[src/rtl/cnt_ena_ctrl.sv]
// Run controller for the 16-bit event counter: start/stop/arm, optional trigger,
// programmable prescaler and one-shot termination on the counter's terminal count.
module cnt_ena_ctrl #(
  parameter int PRESCALE_W = 16
) (
  input  logic                  i_clk,
  input  logic                  i_reset,
  input  logic                  i_start,
  input  logic                  i_stop,
  input  logic                  i_oneshot,
  input  logic                  i_trig_en,
  input  logic                  i_trig,
  input  logic [PRESCALE_W-1:0] i_prescale,
  input  logic                  i_tc,
  output logic                  o_cnt_ena,
  output logic                  o_running,
  output logic                  o_done
);

  typedef enum logic [1:0] {S_IDLE, S_ARMED, S_RUN, S_DONE} state_t;

  state_t                  r_state;
  state_t                  w_next;
  logic [PRESCALE_W-1:0]   r_ps_cnt;
  logic [PRESCALE_W-1:0]   r_p;
  logic                    r_oneshot;
  logic                    r_trig_en;
  logic                    r_trig_q;
  logic                    w_latch;
  logic                    w_ps_hit;
  logic                    w_trig_edge;
  logic                    w_os_end;

  assign w_ps_hit    = (r_ps_cnt == r_p);
  assign w_trig_edge = i_trig & ~r_trig_q;
  // Same-cycle tc suppresses the strobe so a one-shot run parks the counter at FFFF.
  assign w_os_end    = r_oneshot & i_tc;

  always_comb begin
    w_next  = r_state;
    w_latch = 1'b0;
    case (r_state)
      S_IDLE: begin
        if (!i_stop && i_start) begin
          w_latch = 1'b1;
          w_next  = i_trig_en ? S_ARMED : S_RUN;
        end
      end
      S_ARMED: begin
        if (i_stop)           w_next = S_IDLE;
        else if (w_trig_edge) w_next = S_RUN;
      end
      S_RUN: begin
        if (i_stop)        w_next = S_IDLE;
        else if (w_os_end) w_next = S_DONE;
      end
      S_DONE:  w_next = S_IDLE;
      default: w_next = S_IDLE;
    endcase
  end

  always_ff @(posedge i_clk) begin
    if (i_reset) begin
      r_state   <= S_IDLE;
      r_ps_cnt  <= '0;
      r_p       <= '0;
      r_oneshot <= 1'b0;
      r_trig_en <= 1'b0;
      r_trig_q  <= 1'b0;
    end else begin
      r_state  <= w_next;
      // Tracking trig in every state avoids a false edge from a stale sample on entry to ARMED.
      r_trig_q <= i_trig;
      if (w_latch) begin
        r_p       <= i_prescale;
        r_oneshot <= i_oneshot;
        r_trig_en <= i_trig_en;
      end
      // Held at zero outside RUN, so every entry into RUN starts from index 0.
      if (r_state != S_RUN || w_ps_hit) r_ps_cnt <= '0;
      else                              r_ps_cnt <= r_ps_cnt + 1'b1;
    end
  end

  assign o_cnt_ena = (r_state == S_RUN) & w_ps_hit & ~i_stop & ~w_os_end;
  assign o_running = (r_state == S_RUN);
  assign o_done    = (r_state == S_DONE);

  logic w_unused;
  assign w_unused = r_trig_en;

endmodule

[config.mk]
export PLATFORM = asap7
export DESIGN_NAME = cnt_ena_ctrl
export DESIGN_NICKNAME = d
export VERILOG_FILES = /design/src/rtl/cnt_ena_ctrl.sv
export SDC_FILE = /design/constraint.sdc
export NUM_CORES = 1
export LEC_CHECK = 0
export ABC_CLOCK_PERIOD_IN_PS = 518
export BUFFER_PORTS_ARGS = -buffer_cell BUFx2_ASAP7_75t_R
export CAP_MARGIN = 0
export CORE_ASPECT_RATIO = 0.75
export CORE_MARGIN = 1
export CORE_UTILIZATION = 60
export CORNER = TC
export DETAILED_ROUTE_END_ITERATION = 10
export GPL_ROUTABILITY_DRIVEN = 0
export GPL_TIMING_DRIVEN = 0
export HOLD_SLACK_MARGIN = 5.0
export PLACE_DENSITY = 0.84
export RECOVER_POWER = 25
export SYNTH_ARGS = -nofsm -noshare
export SYNTH_HDL_FRONTEND = slang
export SYNTH_SLANG_ARGS = --single-unit
[constraint.sdc]
# times in ps, capacitances in fF
create_clock -name i_clk -period 518 [get_ports i_clk]
set_input_delay 0 -clock i_clk [delete_from_list [all_inputs] [get_ports i_clk]]
set_output_delay 0 -clock i_clk [all_outputs]
set_load 0.5 [all_outputs]
==> qor.json, run 1 <==
{
  "status": {"value": "completed"},
  "period_needed": {"value": 302, "unit": "ps"},
  "tritoncts": {"value": "done"},
  "cp.required": {"value": 559, "unit": "ps"},
  "cts_max_level": {"value": 2},
  "first_global_vias": {"value": 1770},
  "groute.usage.overall": {"value": 9.17, "unit": "%"},
  "synth_cell_types": {"value": 22},
  "critical-path-max-stage-delay": {"value": 77, "unit": "ps"},
  "finalSetupTns": {"value": 0, "unit": "ps"},
  "critical-path-top-cell-by-count": {"value": "OR4x2"},
  "fin_area": {"value": 30.8, "unit": "um2"},
  "firstDrtPassIters": {"value": 2},
  "tritoncts.num_buffers": {"value": 5},
  "final-hold-violation-count": {"value": 0},
  "totalPowerFinal": {"value": 161, "unit": "uW"},
  "global_route.overflow_total": {"value": 0},
  "drt-total-wl": {"value": 492, "unit": "um"},
  "maxClockFrequency": {"value": 3320, "unit": "MHz"},
  "drc": {"value": 0},
  "slew-limit-headroom": {"value": 81.1, "unit": "%"},
  "share_of_layout_cells_above_drive_strength_1": {"value": 57.9, "unit": "%"},
  "placed_cell_area": {"value": 26.8, "unit": "um2"},
  "cp_num_buf_inv": {"value": 0},
  "tightest_slew": {"value": 60.4, "unit": "ps"},
  "start_util": {"value": 64.2, "unit": "%"},
  "worst_setup_hold_path_clk_slew": {"value": 33, "unit": "ps"},
  "yosys_register_bits": {"value": 36},
  "avgViaCountPerCell": {"value": 6.48},
  "ys_seq_area_share": {"value": 44.1, "unit": "%"},
  "preCtsSetupSlack": {"value": 222, "unit": "ps"},
  "die_height": {"value": 7.46, "unit": "um"},
  "wl_m3": {"value": 246, "unit": "um"},
  "yosys-top-cells-count": {"value": "DFFHQNx1 (36), NAND2x1 (24), OA211x2 (19), XNOR2x2 (16), AND3x1 (10)"},
  "drt-initial-drc-count": {"value": 41},
  "reg2reg_setup_slack": {"value": 216, "unit": "ps"},
  "cts-root-to-sink-buffers": {"value": 2},
  "grt_setup_unrepaired": {"value": "false"},
  "synthesis.area_per_instance": {"value": 0.146, "unit": "um2"},
  "die_width": {"value": 9.28, "unit": "um"},
  "clock_power_share": {"value": 27.2, "unit": "%"},
  "synthArstFlopShare": {"value": 0, "unit": "%"},
  "ios": {"value": 27},
  "nNetsFinal": {"value": 266},
  "swShare": {"value": 25.1, "unit": "%"},
  "fin_ws": {"value": 216, "unit": "ps"},
  "post_drt_wl_per_cell": {"value": 1.76, "unit": "um"},
  "cts.sinks": {"value": 36},
  "end_kind": {"value": "flip-flop"},
  "synth-main-ff-cell": {"value": "DFFHQNx1"},
  "min_path_type": {"value": "in -> reg"},
  "critical-path-slowest-cell": {"value": "DFFHQNx1"},
  "fin_worst_hold_slack": {"value": 8.71, "unit": "ps"},
  "critical_path.cell_chain": {"value": "OR4x2 -> OR4x2 -> OR3x1 -> XOR2x2 -> AND2x2"},
  "die-area": {"value": 69.2, "unit": "um2"},
  "wirelength_m2": {"value": 184, "unit": "um"},
  "timing.critical_path.arrival": {"value": 343, "unit": "ps"},
  "area.growth.synth_to_final": {"value": 29.2, "unit": "%"},
  "switching_pwr": {"value": 40.4, "unit": "uW"},
  "p_int": {"value": 120, "unit": "uW"},
  "synth_fp_nets": {"value": 187},
  "cp_top_delay_family": {"value": "simple AND/OR/NAND/NOR gates"},
  "critPathKind": {"value": "reg -> reg"},
  "cts_root_buffer": {"value": "BUFx2"},
  "postCtsSetupBuffers": {"value": 0},
  "source_to_sink_clock_delay_at_the_later_pin_of_the_worst_skew_pair": {"value": 52, "unit": "ps"},
  "port_buffers": {"value": 26},
  "slew_viol_final": {"value": 0},
  "pwr_dens": {"value": 5230, "unit": "nW/um2"},
  "synthMostInstantiatedCell": {"value": "DFFHQNx1"},
  "synth.cell_area": {"value": 23.8, "unit": "um2"},
  "share_seq_of_total_power": {"value": 55.4, "unit": "%"},
  "netlist.area_leader.share": {"value": 44.1, "unit": "%"},
  "std_cell_rows": {"value": 19},
  "power.combinational.fraction": {"value": 17.4, "unit": "%"},
  "core_area": {"value": 37.1, "unit": "um2"},
  "final.period_utilization": {"value": 58.2, "unit": "%"},
  "synth.largest_area_cell": {"value": "DFFHQNx1"},
  "yosysWarnings": {"value": 1},
  "cellLeakagePower": {"value": 27.0, "unit": "nW"},
  "setup_viol_count_final": {"value": 0},
  "grt_first_pass_wirelength": {"value": 823, "unit": "um"},
  "max-cap-violations": {"value": 0},
  "vdd_drop_max": {"value": 1.85, "unit": "mV"},
  "dp_hpwl": {"value": 312, "unit": "um"},
  "worst_setup_path_start_kind": {"value": "flip-flop"},
  "remaining_number_of_nets_flagged_by_the_antenna_check_after_routing": {"value": 0},
  "grt_max_degree": {"value": 11},
  "detailroute.via_count": {"value": 1815},
  "antenna_cells": {"value": 0},
  "timing.clock.skew": {"value": 4.15, "unit": "ps"},
  "synthTopCellsByArea": {"value": "DFFHQNx1 (44%), XNOR2x2 (11%), OA211x2 (9.3%)"},
  "path_max_fanout": {"value": 7},
  "netlist_instances": {"value": 163},
  "m4_wirelength": {"value": 41, "unit": "um"}
}
[final timing paths]
check | startpoint | depth (start not counted) | endpoint
max | r_ps_cnt[0] | 5 | r_ps_cnt[15]
min | i_prescale[15] | 4 | r_p[15]
max reg2reg | r_ps_cnt[0] | 5 | r_ps_cnt[15]
min reg2reg | r_ps_cnt[9] | 2 | r_ps_cnt[9]
[repair_timing]
action	4_1_cts	5_1_grt
endpoints found under the hold margin	26	0
resized for setup	0	0
hold buffers	46	0
[layout make-up]
| type | instances | area [um2] |
|---|---|---|
| Buffer | 6 | 0.437 |
| Clock buffer | 7 | 0.598 |
| Fill cell | 147 | 6.34 |
| Inverter | 7 | 0.306 |
| Multi-Input combinational cell | 114 | 12.6 |
| Sequential cell | 36 | 10.5 |
| Tap cell | 38 | 1.11 |
| Timing Repair Buffer | 72 | 5.25 |
[sequential cells by signal, indices dropped and copies added, names as in the netlist]
| register | count |
|---|---|
| r_p | 16 |
| r_ps_cnt | 16 |
| r_state | 2 |
| r_oneshot | 1 |
| r_trig_q | 1 |
[kinds of logic after synthesis]
family | after synthesis | synth area share, %
and+or+nand+nor | 66 | 25.6
DFF | 36 | 44.1
AOI/OAI and AO/OA | 27 | 13.1
xor gates and xnor gates | 21 | 14.1
buffers and inverters | 13 | 3.12
[through the flow]
| stage | std cells | util [%] |
|---|---|---|
| global route | 280 | 82.9 |
| global placement | 227 | 72.3 |
| floorplan | 163 | - |
| CTS | 280 | 82.9 |
| detailed placement | 227 | 72.3 |
| finish | 280 | 82.9 |
[power groups by stage]
stage / combinational [mW] / clock [mW] / sequential, mW
3_5_place_dp: 0.0215 / 0 / 0.0927
3_3_place_gp: 0.0212 / 0 / 0.0926
2_1_floorplan: 0.0164 / 0 / 0.0924
5_1_grt: 0.0291 / 0.0456 / 0.0894
6_report: 0.0280 / 0.0437 / 0.0892
4_1_cts: 0.0273 / 0.0431 / 0.0892
[placed cells by master, fill, tap and decap left out]
cell | synthesis | routed
AND3x2 | 1 | 1
OR4x1 | 5 | 5
OR2x2 | 2 | 2
NOR2x1 | 1 | 1
NAND2x1 | 24 | 24
OAI21x1 | 3 | 3
INVx1 | 7 | 7
XOR2x2 | 5 | 5
AND2x2 | 8 | 8
DFFHQNx1 | 36 | 36
OR3x1 | 6 | 6
OA211x2 | 19 | 19
OR2x4 | 2 | 2
XNOR2x2 | 16 | 16
AND4x1 | 2 | 2
AOI21x1 | 4 | 4
OR4x2 | 2 | 2
AO21x1 | 1 | 1
BUFx2 | 6 | 83
BUFx4f | 0 | 2
AND3x1 | 10 | 10
OR5x1 | 1 | 1
AND5x1 | 2 | 2
[worst min-delay path: stages]
cell and delay (ps):
BUFx2 15, BUFx2 17, BUFx2 17, OA211x2 30
[per-layer routing]
layer	vias to the layer above	share of wire, %	track usage, %
M1	722	-	-
M2	970	37	19.6
M3	97	50	19.2
M4	26	8.3	3.04
M5	0	4.3	2.57
M6	0	0	0
M7	-	0	0
Note: power is estimated with default switching activity, not from simulation.
==> run 2: changes to the inputs <==
--- a/config.mk
+++ b/config.mk
@@ -5,18 +5,18 @@
 export SDC_FILE = /design/constraint.sdc
 export NUM_CORES = 1
 export LEC_CHECK = 0
-export ABC_CLOCK_PERIOD_IN_PS = 518
+export ABC_CLOCK_PERIOD_IN_PS = 250
 export BUFFER_PORTS_ARGS = -buffer_cell BUFx2_ASAP7_75t_R
 export CAP_MARGIN = 0
 export CORE_ASPECT_RATIO = 0.75
 export CORE_MARGIN = 1
-export CORE_UTILIZATION = 60
+export CORE_UTILIZATION = 51
 export CORNER = TC
 export DETAILED_ROUTE_END_ITERATION = 10
 export GPL_ROUTABILITY_DRIVEN = 0
 export GPL_TIMING_DRIVEN = 0
 export HOLD_SLACK_MARGIN = 5.0
-export PLACE_DENSITY = 0.84
+export PLACE_DENSITY = 0.77
 export RECOVER_POWER = 25
 export SYNTH_ARGS = -nofsm -noshare
 export SYNTH_HDL_FRONTEND = slang
==> constraint.sdc (replaced) <==
# times in ps, capacitances in fF
create_clock -name i_clk -period 250 [get_ports i_clk]
set_input_delay 0 -clock i_clk [delete_from_list [all_inputs] [get_ports i_clk]]
set_output_delay 0 -clock i_clk [all_outputs]
set_load 0.5 [all_outputs]
==> run 2 against run 1 <==
Against the previous run:
- the flow now finishes with violations (negative setup slack)
- critical path depth is the same
- count of clock-buffer cells in the layout is the same
- clock skew grew 3.9 ps
- non-clock buffer count grew 27
- combinational power grew 140%
- first-iteration DRC count shrank 44%
- power grew 140%
- global-route usage shrank 0.99 points
- final area grew 11%
- clock power grew to 3.2 times the previous value
- sequential share of layout area shrank 3.3 points
- critical endpoint unchanged
- largest cell class unchanged
- largest power group unchanged
==> qor.json, run 2 (synthesis gave the netlist of run 1 again) <==
{
  "status": {"value": "finished, violations left"},
  "violations_in_the_final_reports": {"value": "negative setup slack"},
  "critical_path.cell_chain": {"value": "OR4x2 -> OR4x2 -> OR3x1 -> XOR2x2 -> AND2x2"},
  "levels_on_crit_path": {"value": 5, "change": "unchanged"},
  "regs_by_ff_count": {"value": "r_p (16), r_ps_cnt (16), r_state (2)"},
  "post_drt_wl_per_cell": {"value": 1.65, "unit": "um", "change": "-5.9%"},
  "die_height": {"value": 7.92, "unit": "um", "change": "+6.2%"},
  "cts_root_buffer": {"value": "BUFx2"},
  "layout_commonest_cell": {"value": "BUFx2"},
  "hold_path_startpoint": {"value": "i_prescale[6]"},
  "cp.required": {"value": 290, "unit": "ps", "change": "-269 ps"},
  "port_buffers": {"value": 26, "change": "unchanged"},
  "slew_viol_final": {"value": 0, "change": "unchanged"},
  "fin_ws": {"value": -34.4, "unit": "ps", "change": "-251 ps"},
  "final_cell_mix": {"value": "BUFx2 (88), DFFHQNx1 (35), NAND2x1 (24)"},
  "std_cell_rows": {"value": 21, "change": "+2"},
  "avgViaCountPerCell": {"value": 6.07, "change": "-6.3%"},
  "final.period_utilization": {"value": 114, "unit": "%", "change": "+56 points"},
  "cts_max_level": {"value": 2, "change": "unchanged"},
  "timing.rr.start": {"value": "r_ps_cnt[0]"},
  "nNetsFinal": {"value": 293, "change": "+10%"},
  "maxClockFrequency": {"value": 3520, "unit": "MHz", "change": "+6.0%"},
  "preCtsSetupSlack": {"value": -49.5, "unit": "ps", "change": "-271 ps"},
  "drt-total-wl": {"value": 516, "unit": "um", "change": "+4.9%"},
  "start_util": {"value": 53.7, "unit": "%", "change": "-11 points"},
  "worst_hold_path.num_cells": {"value": 4, "change": "unchanged"},
  "share_of_layout_cells_above_drive_strength_1": {"value": 63.3, "unit": "%", "change": "+5.5 points"},
  "grt_first_pass_wirelength": {"value": 803, "unit": "um", "change": "-2.4%"},
  "setup_viol_count_final": {"value": 17, "change": "+17"},
  "cp_top_delay_family": {"value": "simple AND/OR/NAND/NOR gates"},
  "period_needed": {"value": 284, "unit": "ps", "change": "-17.2 ps"},
  "placed_cell_area": {"value": 27.0, "unit": "um2", "change": "+0.49%"},
  "timing.critical_path.arrival": {"value": 325, "unit": "ps", "change": "-18 ps"},
  "dp_hpwl": {"value": 315, "unit": "um", "change": "+0.83%"},
  "die-area": {"value": 78.3, "unit": "um2", "change": "+13%"},
  "critical-path-top-cell-by-count": {"value": "OR4x2"},
  "finalSetupTns": {"value": -328, "unit": "ps", "change": "-328 ps"},
  "ios": {"value": 27, "change": "unchanged"},
  "path_max_fanout": {"value": 6, "change": "-1"},
  "regToRegEndpoint": {"value": "r_ps_cnt[15]"},
  "worst_setup_hold_path_clk_slew": {"value": 42, "unit": "ps", "change": "+9 ps"},
  "reg2reg_setup_slack": {"value": -34, "unit": "ps", "change": "-251 ps"},
  "max-cap-violations": {"value": 0, "change": "unchanged"},
  "global_route.overflow_total": {"value": 0, "change": "unchanged"},
  "fin_area": {"value": 34.1, "unit": "um2", "change": "+11%"},
  "first_global_vias": {"value": 1851, "change": "+4.6%"},
  "die_width": {"value": 9.89, "unit": "um", "change": "+6.6%"},
  "critical-path-slowest-cell": {"value": "DFFHQNx2"},
  "tritoncts.num_buffers": {"value": 5, "change": "unchanged"},
  "grt_max_degree": {"value": 13, "change": "+2"},
  "final-hold-violation-count": {"value": 0, "change": "unchanged"},
  "source_to_sink_clock_delay_at_the_later_pin_of_the_worst_skew_pair": {"value": 55, "unit": "ps", "change": "+4 ps"},
  "grt_setup_unrepaired": {"value": "true"},
  "core_area": {"value": 44.4, "unit": "um2", "change": "+20%"},
  "critical-path-max-stage-delay": {"value": 73, "unit": "ps", "change": "-5 ps"},
  "drc": {"value": 0, "change": "unchanged"},
  "drt-initial-drc-count": {"value": 23, "change": "-44%"},
  "pwr_dens": {"value": 11500, "unit": "nW/um2", "change": "+120%"},
  "critPathLaunch": {"value": "r_ps_cnt[0]"},
  "worst_hold_path.endpoint": {"value": "r_p[6]"},
  "slew-limit-headroom": {"value": 82.6, "unit": "%", "change": "+1.5 points"},
  "groute.usage.overall": {"value": 8.18, "unit": "%", "change": "-0.99 points"},
  "fin_worst_hold_slack": {"value": 6.81, "unit": "ps", "change": "-1.90 ps"},
  "worst_setup_path_start_kind": {"value": "flip-flop"},
  "timing.clock.skew": {"value": 8.05, "unit": "ps", "change": "+3.91 ps"},
  "firstDrtPassIters": {"value": 3, "change": "+1"},
  "worst_r2r_path_depth": {"value": 5, "change": "unchanged"},
  "tritoncts": {"value": "done"},
  "antenna_cells": {"value": 0, "change": "unchanged"},
  "cts-root-to-sink-buffers": {"value": 2, "change": "unchanged"},
  "vdd_drop_max": {"value": 4.86, "unit": "mV", "change": "+160%"},
  "remaining_number_of_nets_flagged_by_the_antenna_check_after_routing": {"value": 0, "change": "unchanged"},
  "area.growth.synth_to_final": {"value": 43.3, "unit": "%"},
  "cp_num_buf_inv": {"value": 0, "change": "unchanged"},
  "end_kind": {"value": "flip-flop"},
  "cellLeakagePower": {"value": 33.0, "unit": "nW", "change": "+23%"},
  "cts.sinks": {"value": 36, "change": "unchanged"},
  "tightest_slew": {"value": 55.8, "unit": "ps", "change": "-4.67 ps"},
  "critPathKind": {"value": "reg -> reg"},
  "min_path_type": {"value": "in -> reg"},
  "detailroute.via_count": {"value": 1895, "change": "+4.4%"}
}
## run 2: worst max-delay path by stage
stage,endpoint,slack [ps]
2_1_floorplan,r_ps_cnt[13],-33
3_3_place_gp,r_ps_cnt[15],-43
3_5_place_dp,r_ps_cnt[15],-50
4_1_cts,r_ps_cnt[15],-33
5_1_grt,r_ps_cnt[15],-34
6_report,r_ps_cnt[15],-34
## run 2: tightest hold or removal path, cell delays in order
cell and delay [ps]:
BUFx2 15, BUFx2 17, BUFx2 17, OA211x2 30
## run 2: cell type report
| type | instances | area (um2) |
|---|---|---|
| inverters | 7 | 0.321 |
| multi-input cells | 114 | 12.8 |
| clock inverters | 1 | 0.0729 |
| flip-flops and latches | 36 | 10.5 |
| plain buffers | 6 | 0.656 |
| fillers | 196 | 10.3 |
| clock buffers | 7 | 1.01 |
| repair buffers | 99 | 7.49 |
| well taps | 42 | 1.22 |
## run 2: where the power goes
group | switching (mW) | internal (mW) | total, mW
clock | 0.0617 | 0.0783 | 0.140
combinational | 0.0244 | 0.0430 | 0.0674
sequential | 0.00612 | 0.178 | 0.184
total | 0.0922 | 0.299 | 0.392
## run 2: layer usage
metal / wire (um) / vias up / track usage (%)
M1: - / 777 / -
M7: 0 / - / 0
M3: 265 / 93 / 18.1
M2: 193 / 1002 / 16.5
M5: 20 / 0 / 2.58
M6: 0 / 0 / 0
M4: 36 / 23 / 2.59
## run 2: what timing repair did
item	4_1_cts	5_1_grt
endpoints found under the setup margin	24	23
pin swaps	10	16
setup buffers	14	4
gates cloned	0	1
hold endpoints to repair	20	2
resized for setup	7	6
hold buffers	52	2
## run 2: per-stage QoR
| stage | utilization (%) | cells | power [mW] |
|---|---|---|---|
| final | 76.9 | 312 | 0.392 |
| after global routing | 76.9 | 312 | 0.398 |
| after CTS | 75.0 | 305 | 0.384 |
| after detailed placement | 60.7 | 231 | 0.237 |
| after global placement | 60.7 | 231 | 0.236 |
| after floorplan | - | 163 | 0.225 |
==> run 3: changes to the inputs <==
--- a/config.mk
+++ b/config.mk
@@ -8,7 +8,7 @@
 export ABC_CLOCK_PERIOD_IN_PS = 250
 export BUFFER_PORTS_ARGS = -buffer_cell BUFx2_ASAP7_75t_R
 export CAP_MARGIN = 0
-export CORE_ASPECT_RATIO = 0.75
+export CORE_ASPECT_RATIO = 2
 export CORE_MARGIN = 1
 export CORE_UTILIZATION = 51
 export CORNER = TC
==> run 3 against run 2 <==
Against the previous run:
- the flow still finishes with violations (negative setup slack)
- die area increased by 1.7%
- via count rose by 3.3%
- combinational power is 2% lower
- count of clock-buffer cells in the layout rose by 1
- flip-flop and latch count did not move
- clock power grew 21%
- critical path type is now reg -> out
- highest routed layer unchanged
==> qor.json, run 3 (synthesis gave the netlist of run 1 again) <==
{
  "hold_path_startpoint": {"value": "i_prescale[6]"},
  "cts_root_buffer": {"value": "BUFx2"},
  "clock_power_share": {"value": 40.3, "unit": "%", "change": "+4.6 points"},
  "min_path_type": {"value": "in -> reg"},
  "totalPowerFinal": {"value": 419, "unit": "uW", "change": "+7.1%"},
  "die_height": {"value": 11.7, "unit": "um", "change": "+47%"},
  "avgViaCountPerCell": {"value": 5.64, "change": "-7.1%"},
  "firstDrtPassIters": {"value": 4, "change": "+1"},
  "final_cell_mix": {"value": "BUFx2 (91), DFFHQNx1 (36), NAND2x1 (24)"},
  "grt_max_degree": {"value": 13, "change": "unchanged"},
  "slew_viol_final": {"value": 0, "change": "unchanged"},
  "critical_path.cell_chain": {"value": "BUFx3 -> XNOR2x2 -> AND4x1 -> AND5x1 -> AND3x1 -> BUFx3"},
  "drt-initial-drc-count": {"value": 35, "change": "+52%"},
  "antenna_cells": {"value": 0, "change": "unchanged"},
  "violations_in_the_final_reports": {"value": "negative setup slack"},
  "global_route.overflow_total": {"value": 0, "change": "unchanged"},
  "max-cap-violations": {"value": 0, "change": "unchanged"},
  "cp_num_buf_inv": {"value": 2, "change": "+2"},
  "swShare": {"value": 22.1, "unit": "%", "change": "-1.4 points"},
  "die_width": {"value": 6.83, "unit": "um", "change": "-31%"},
  "worst_setup_path_start_kind": {"value": "flip-flop"},
  "final-hold-violation-count": {"value": 0, "change": "unchanged"},
  "tritoncts.num_buffers": {"value": 5, "change": "unchanged"},
  "finalSetupTns": {"value": -382, "unit": "ps", "change": "-53.8 ps"},
  "cellLeakagePower": {"value": 35.4, "unit": "nW", "change": "+7.2%"},
  "first_global_vias": {"value": 2039, "change": "+10%"},
  "dp_hpwl": {"value": 357, "unit": "um", "change": "+13%"},
  "area.growth.synth_to_final": {"value": 51.2, "unit": "%"},
  "cts-root-to-sink-buffers": {"value": 2, "change": "unchanged"},
  "final.period_utilization": {"value": 114, "unit": "%", "change": "+0.46 points"},
  "end_kind": {"value": "output pin"},
  "critical-path-slowest-cell": {"value": "DFFHQNx1"},
  "critical-path-max-stage-delay": {"value": 65, "unit": "ps", "change": "-7 ps"},
  "cp.required": {"value": 250, "unit": "ps", "change": "-40 ps"},
  "post_drt_wl_per_cell": {"value": 1.62, "unit": "um", "change": "-1.9%"},
  "tritoncts": {"value": "done"},
  "pwr_dens": {"value": 11600, "unit": "nW/um2", "change": "+1.5%"},
  "share_seq_of_total_power": {"value": 44.0, "unit": "%", "change": "-3.1 points"},
  "slew-limit-headroom": {"value": 81.9, "unit": "%", "change": "-0.66 points"},
  "critPathLaunch": {"value": "r_ps_cnt[2]"},
  "critPathKind": {"value": "reg -> out"},
  "cp_top_delay_family": {"value": "simple AND/OR/NAND/NOR gates"},
  "grt_first_pass_wirelength": {"value": 882, "unit": "um", "change": "+9.8%"},
  "drt-total-wl": {"value": 563, "unit": "um", "change": "+9.1%"},
  "path_max_fanout": {"value": 3, "change": "-3"},
  "switching_pwr": {"value": 92.7, "unit": "uW", "change": "+0.56%"},
  "maxClockFrequency": {"value": 3500, "unit": "MHz", "change": "-0.41%"},
  "cts_max_level": {"value": 2, "change": "unchanged"},
  "detailroute.via_count": {"value": 1958, "change": "+3.3%"},
  "period_needed": {"value": 286, "unit": "ps", "change": "+1.16 ps"},
  "regs_by_ff_count": {"value": "r_p (16), r_ps_cnt (16), r_state (2)"},
  "share_of_layout_cells_above_drive_strength_1": {"value": 63.5, "unit": "%", "change": "+0.20 points"},
  "vdd_drop_max": {"value": 8.42, "unit": "mV", "change": "+73%"},
  "fin_ws": {"value": -35.6, "unit": "ps", "change": "-1.16 ps"},
  "status": {"value": "finished, violations left"},
  "nNetsFinal": {"value": 300, "change": "+2.4%"},
  "groute.usage.overall": {"value": 8.97, "unit": "%", "change": "+0.79 points"},
  "remaining_number_of_nets_flagged_by_the_antenna_check_after_routing": {"value": 0, "change": "unchanged"},
  "tightest_slew": {"value": 57.9, "unit": "ps", "change": "+2.10 ps"},
  "std_cell_rows": {"value": 35, "change": "+67%"},
  "setup_viol_count_final": {"value": 17, "change": "unchanged"},
  "timing.rr.start": {"value": "r_ps_cnt[2]"},
  "die-area": {"value": 79.7, "unit": "um2", "change": "+1.7%"},
  "cts.sinks": {"value": 36, "change": "unchanged"},
  "p_int": {"value": 327, "unit": "uW", "change": "+9.1%"},
  "timing.clock.skew": {"value": 5.40, "unit": "ps", "change": "-2.65 ps"},
  "worst_setup_hold_path_clk_slew": {"value": 37, "unit": "ps", "change": "-5 ps"},
  "preCtsSetupSlack": {"value": -51.1, "unit": "ps", "change": "-1.61 ps"},
  "source_to_sink_clock_delay_at_the_later_pin_of_the_worst_skew_pair": {"value": 54, "unit": "ps", "change": "about the same"},
  "critical-path-top-cell-by-count": {"value": "BUFx3"},
  "power.combinational.fraction": {"value": 15.7, "unit": "%", "change": "-1.5 points"},
  "drc": {"value": 0, "change": "unchanged"},
  "core_area": {"value": 45.4, "unit": "um2", "change": "+2.3%"},
  "port_buffers": {"value": 26, "change": "unchanged"},
  "layout_commonest_cell": {"value": "BUFx2"},
  "grt_setup_unrepaired": {"value": "true"},
  "ios": {"value": 27, "change": "unchanged"},
  "timing.critical_path.arrival": {"value": 286, "unit": "ps", "change": "-39 ps"},
  "start_util": {"value": 52.5, "unit": "%", "change": "-1.2 points"}
}
## run 3: final cells by class
class | instances | area (um2)
clock buffer | 8 | 1.36
buffer | 6 | 0.627
multi-input combinational | 114 | 13.0
inverter | 7 | 0.321
fill | 205 | 9.40
tap | 70 | 2.04
sequential | 36 | 10.5
timing repair buffer | 106 | 8.15
## run 3: repair_timing
action | in CTS | in global routing
setup buffers | 16 | 6
gates resized for setup | 10 | 8
pin swaps | 12 | 4
gates cloned | 0 | 1
hold endpoints to repair | 20 | 10
endpoints found under the setup margin | 25 | 31
hold buffers | 47 | 10
## run 3: final timing paths
check / endpoint / slack, ps / depth (start not counted)
setup / recovery: o_cnt_ena / -36 / 6
hold reg to reg: r_ps_cnt[14] / 67 / 2
hold / removal: r_p[6] / 7 / 4
setup reg to reg: r_ps_cnt[15] / -30 / 5
## run 3: layer usage
| layer | vias up | wire length [um] | track usage (%) |
|---|---|---|---|
| M7 | - | 0 | 0 |
| M6 | 0 | 0 | 0 |
| M5 | 0 | 22 | 2.93 |
| M4 | 24 | 33 | 2.74 |
| M3 | 111 | 341 | 21.9 |
| M2 | 1032 | 165 | 14.9 |
| M1 | 791 | - | - |
## run 3: worst register-to-register path: stages, from the launching register on
cell and delay [ps]:
DFFHQNx1 65, OR4x2 52, OR4x2 57, OR3x1 40
XOR2x2 36, AND2x2 19
## run 3: metrics by stage
stage          hold WS [ps]  area (um2)  std cells  util, %
5_1_grt                5.43        36.0        347     79.3
4_1_cts                5.45        34.3        330     75.6
2_1_floorplan         -5.29        23.8        163        -
3_5_place_dp           18.0        27.8        259     61.2
6_report               6.83        36.0        347     79.3
3_3_place_gp           16.7        27.8        259     61.2
## run 3: power groups by stage
| stage | registers [mW] | clock network, mW | logic [mW] |
|---|---|---|---|
| 5_1_grt | 0.185 | 0.173 | 0.0682 |
| 3_5_place_dp | 0.192 | 0 | 0.0447 |
| 6_report | 0.184 | 0.169 | 0.0660 |
| 3_3_place_gp | 0.192 | 0 | 0.0436 |
| 2_1_floorplan | 0.191 | 0 | 0.0340 |
| 4_1_cts | 0.184 | 0.168 | 0.0591 |
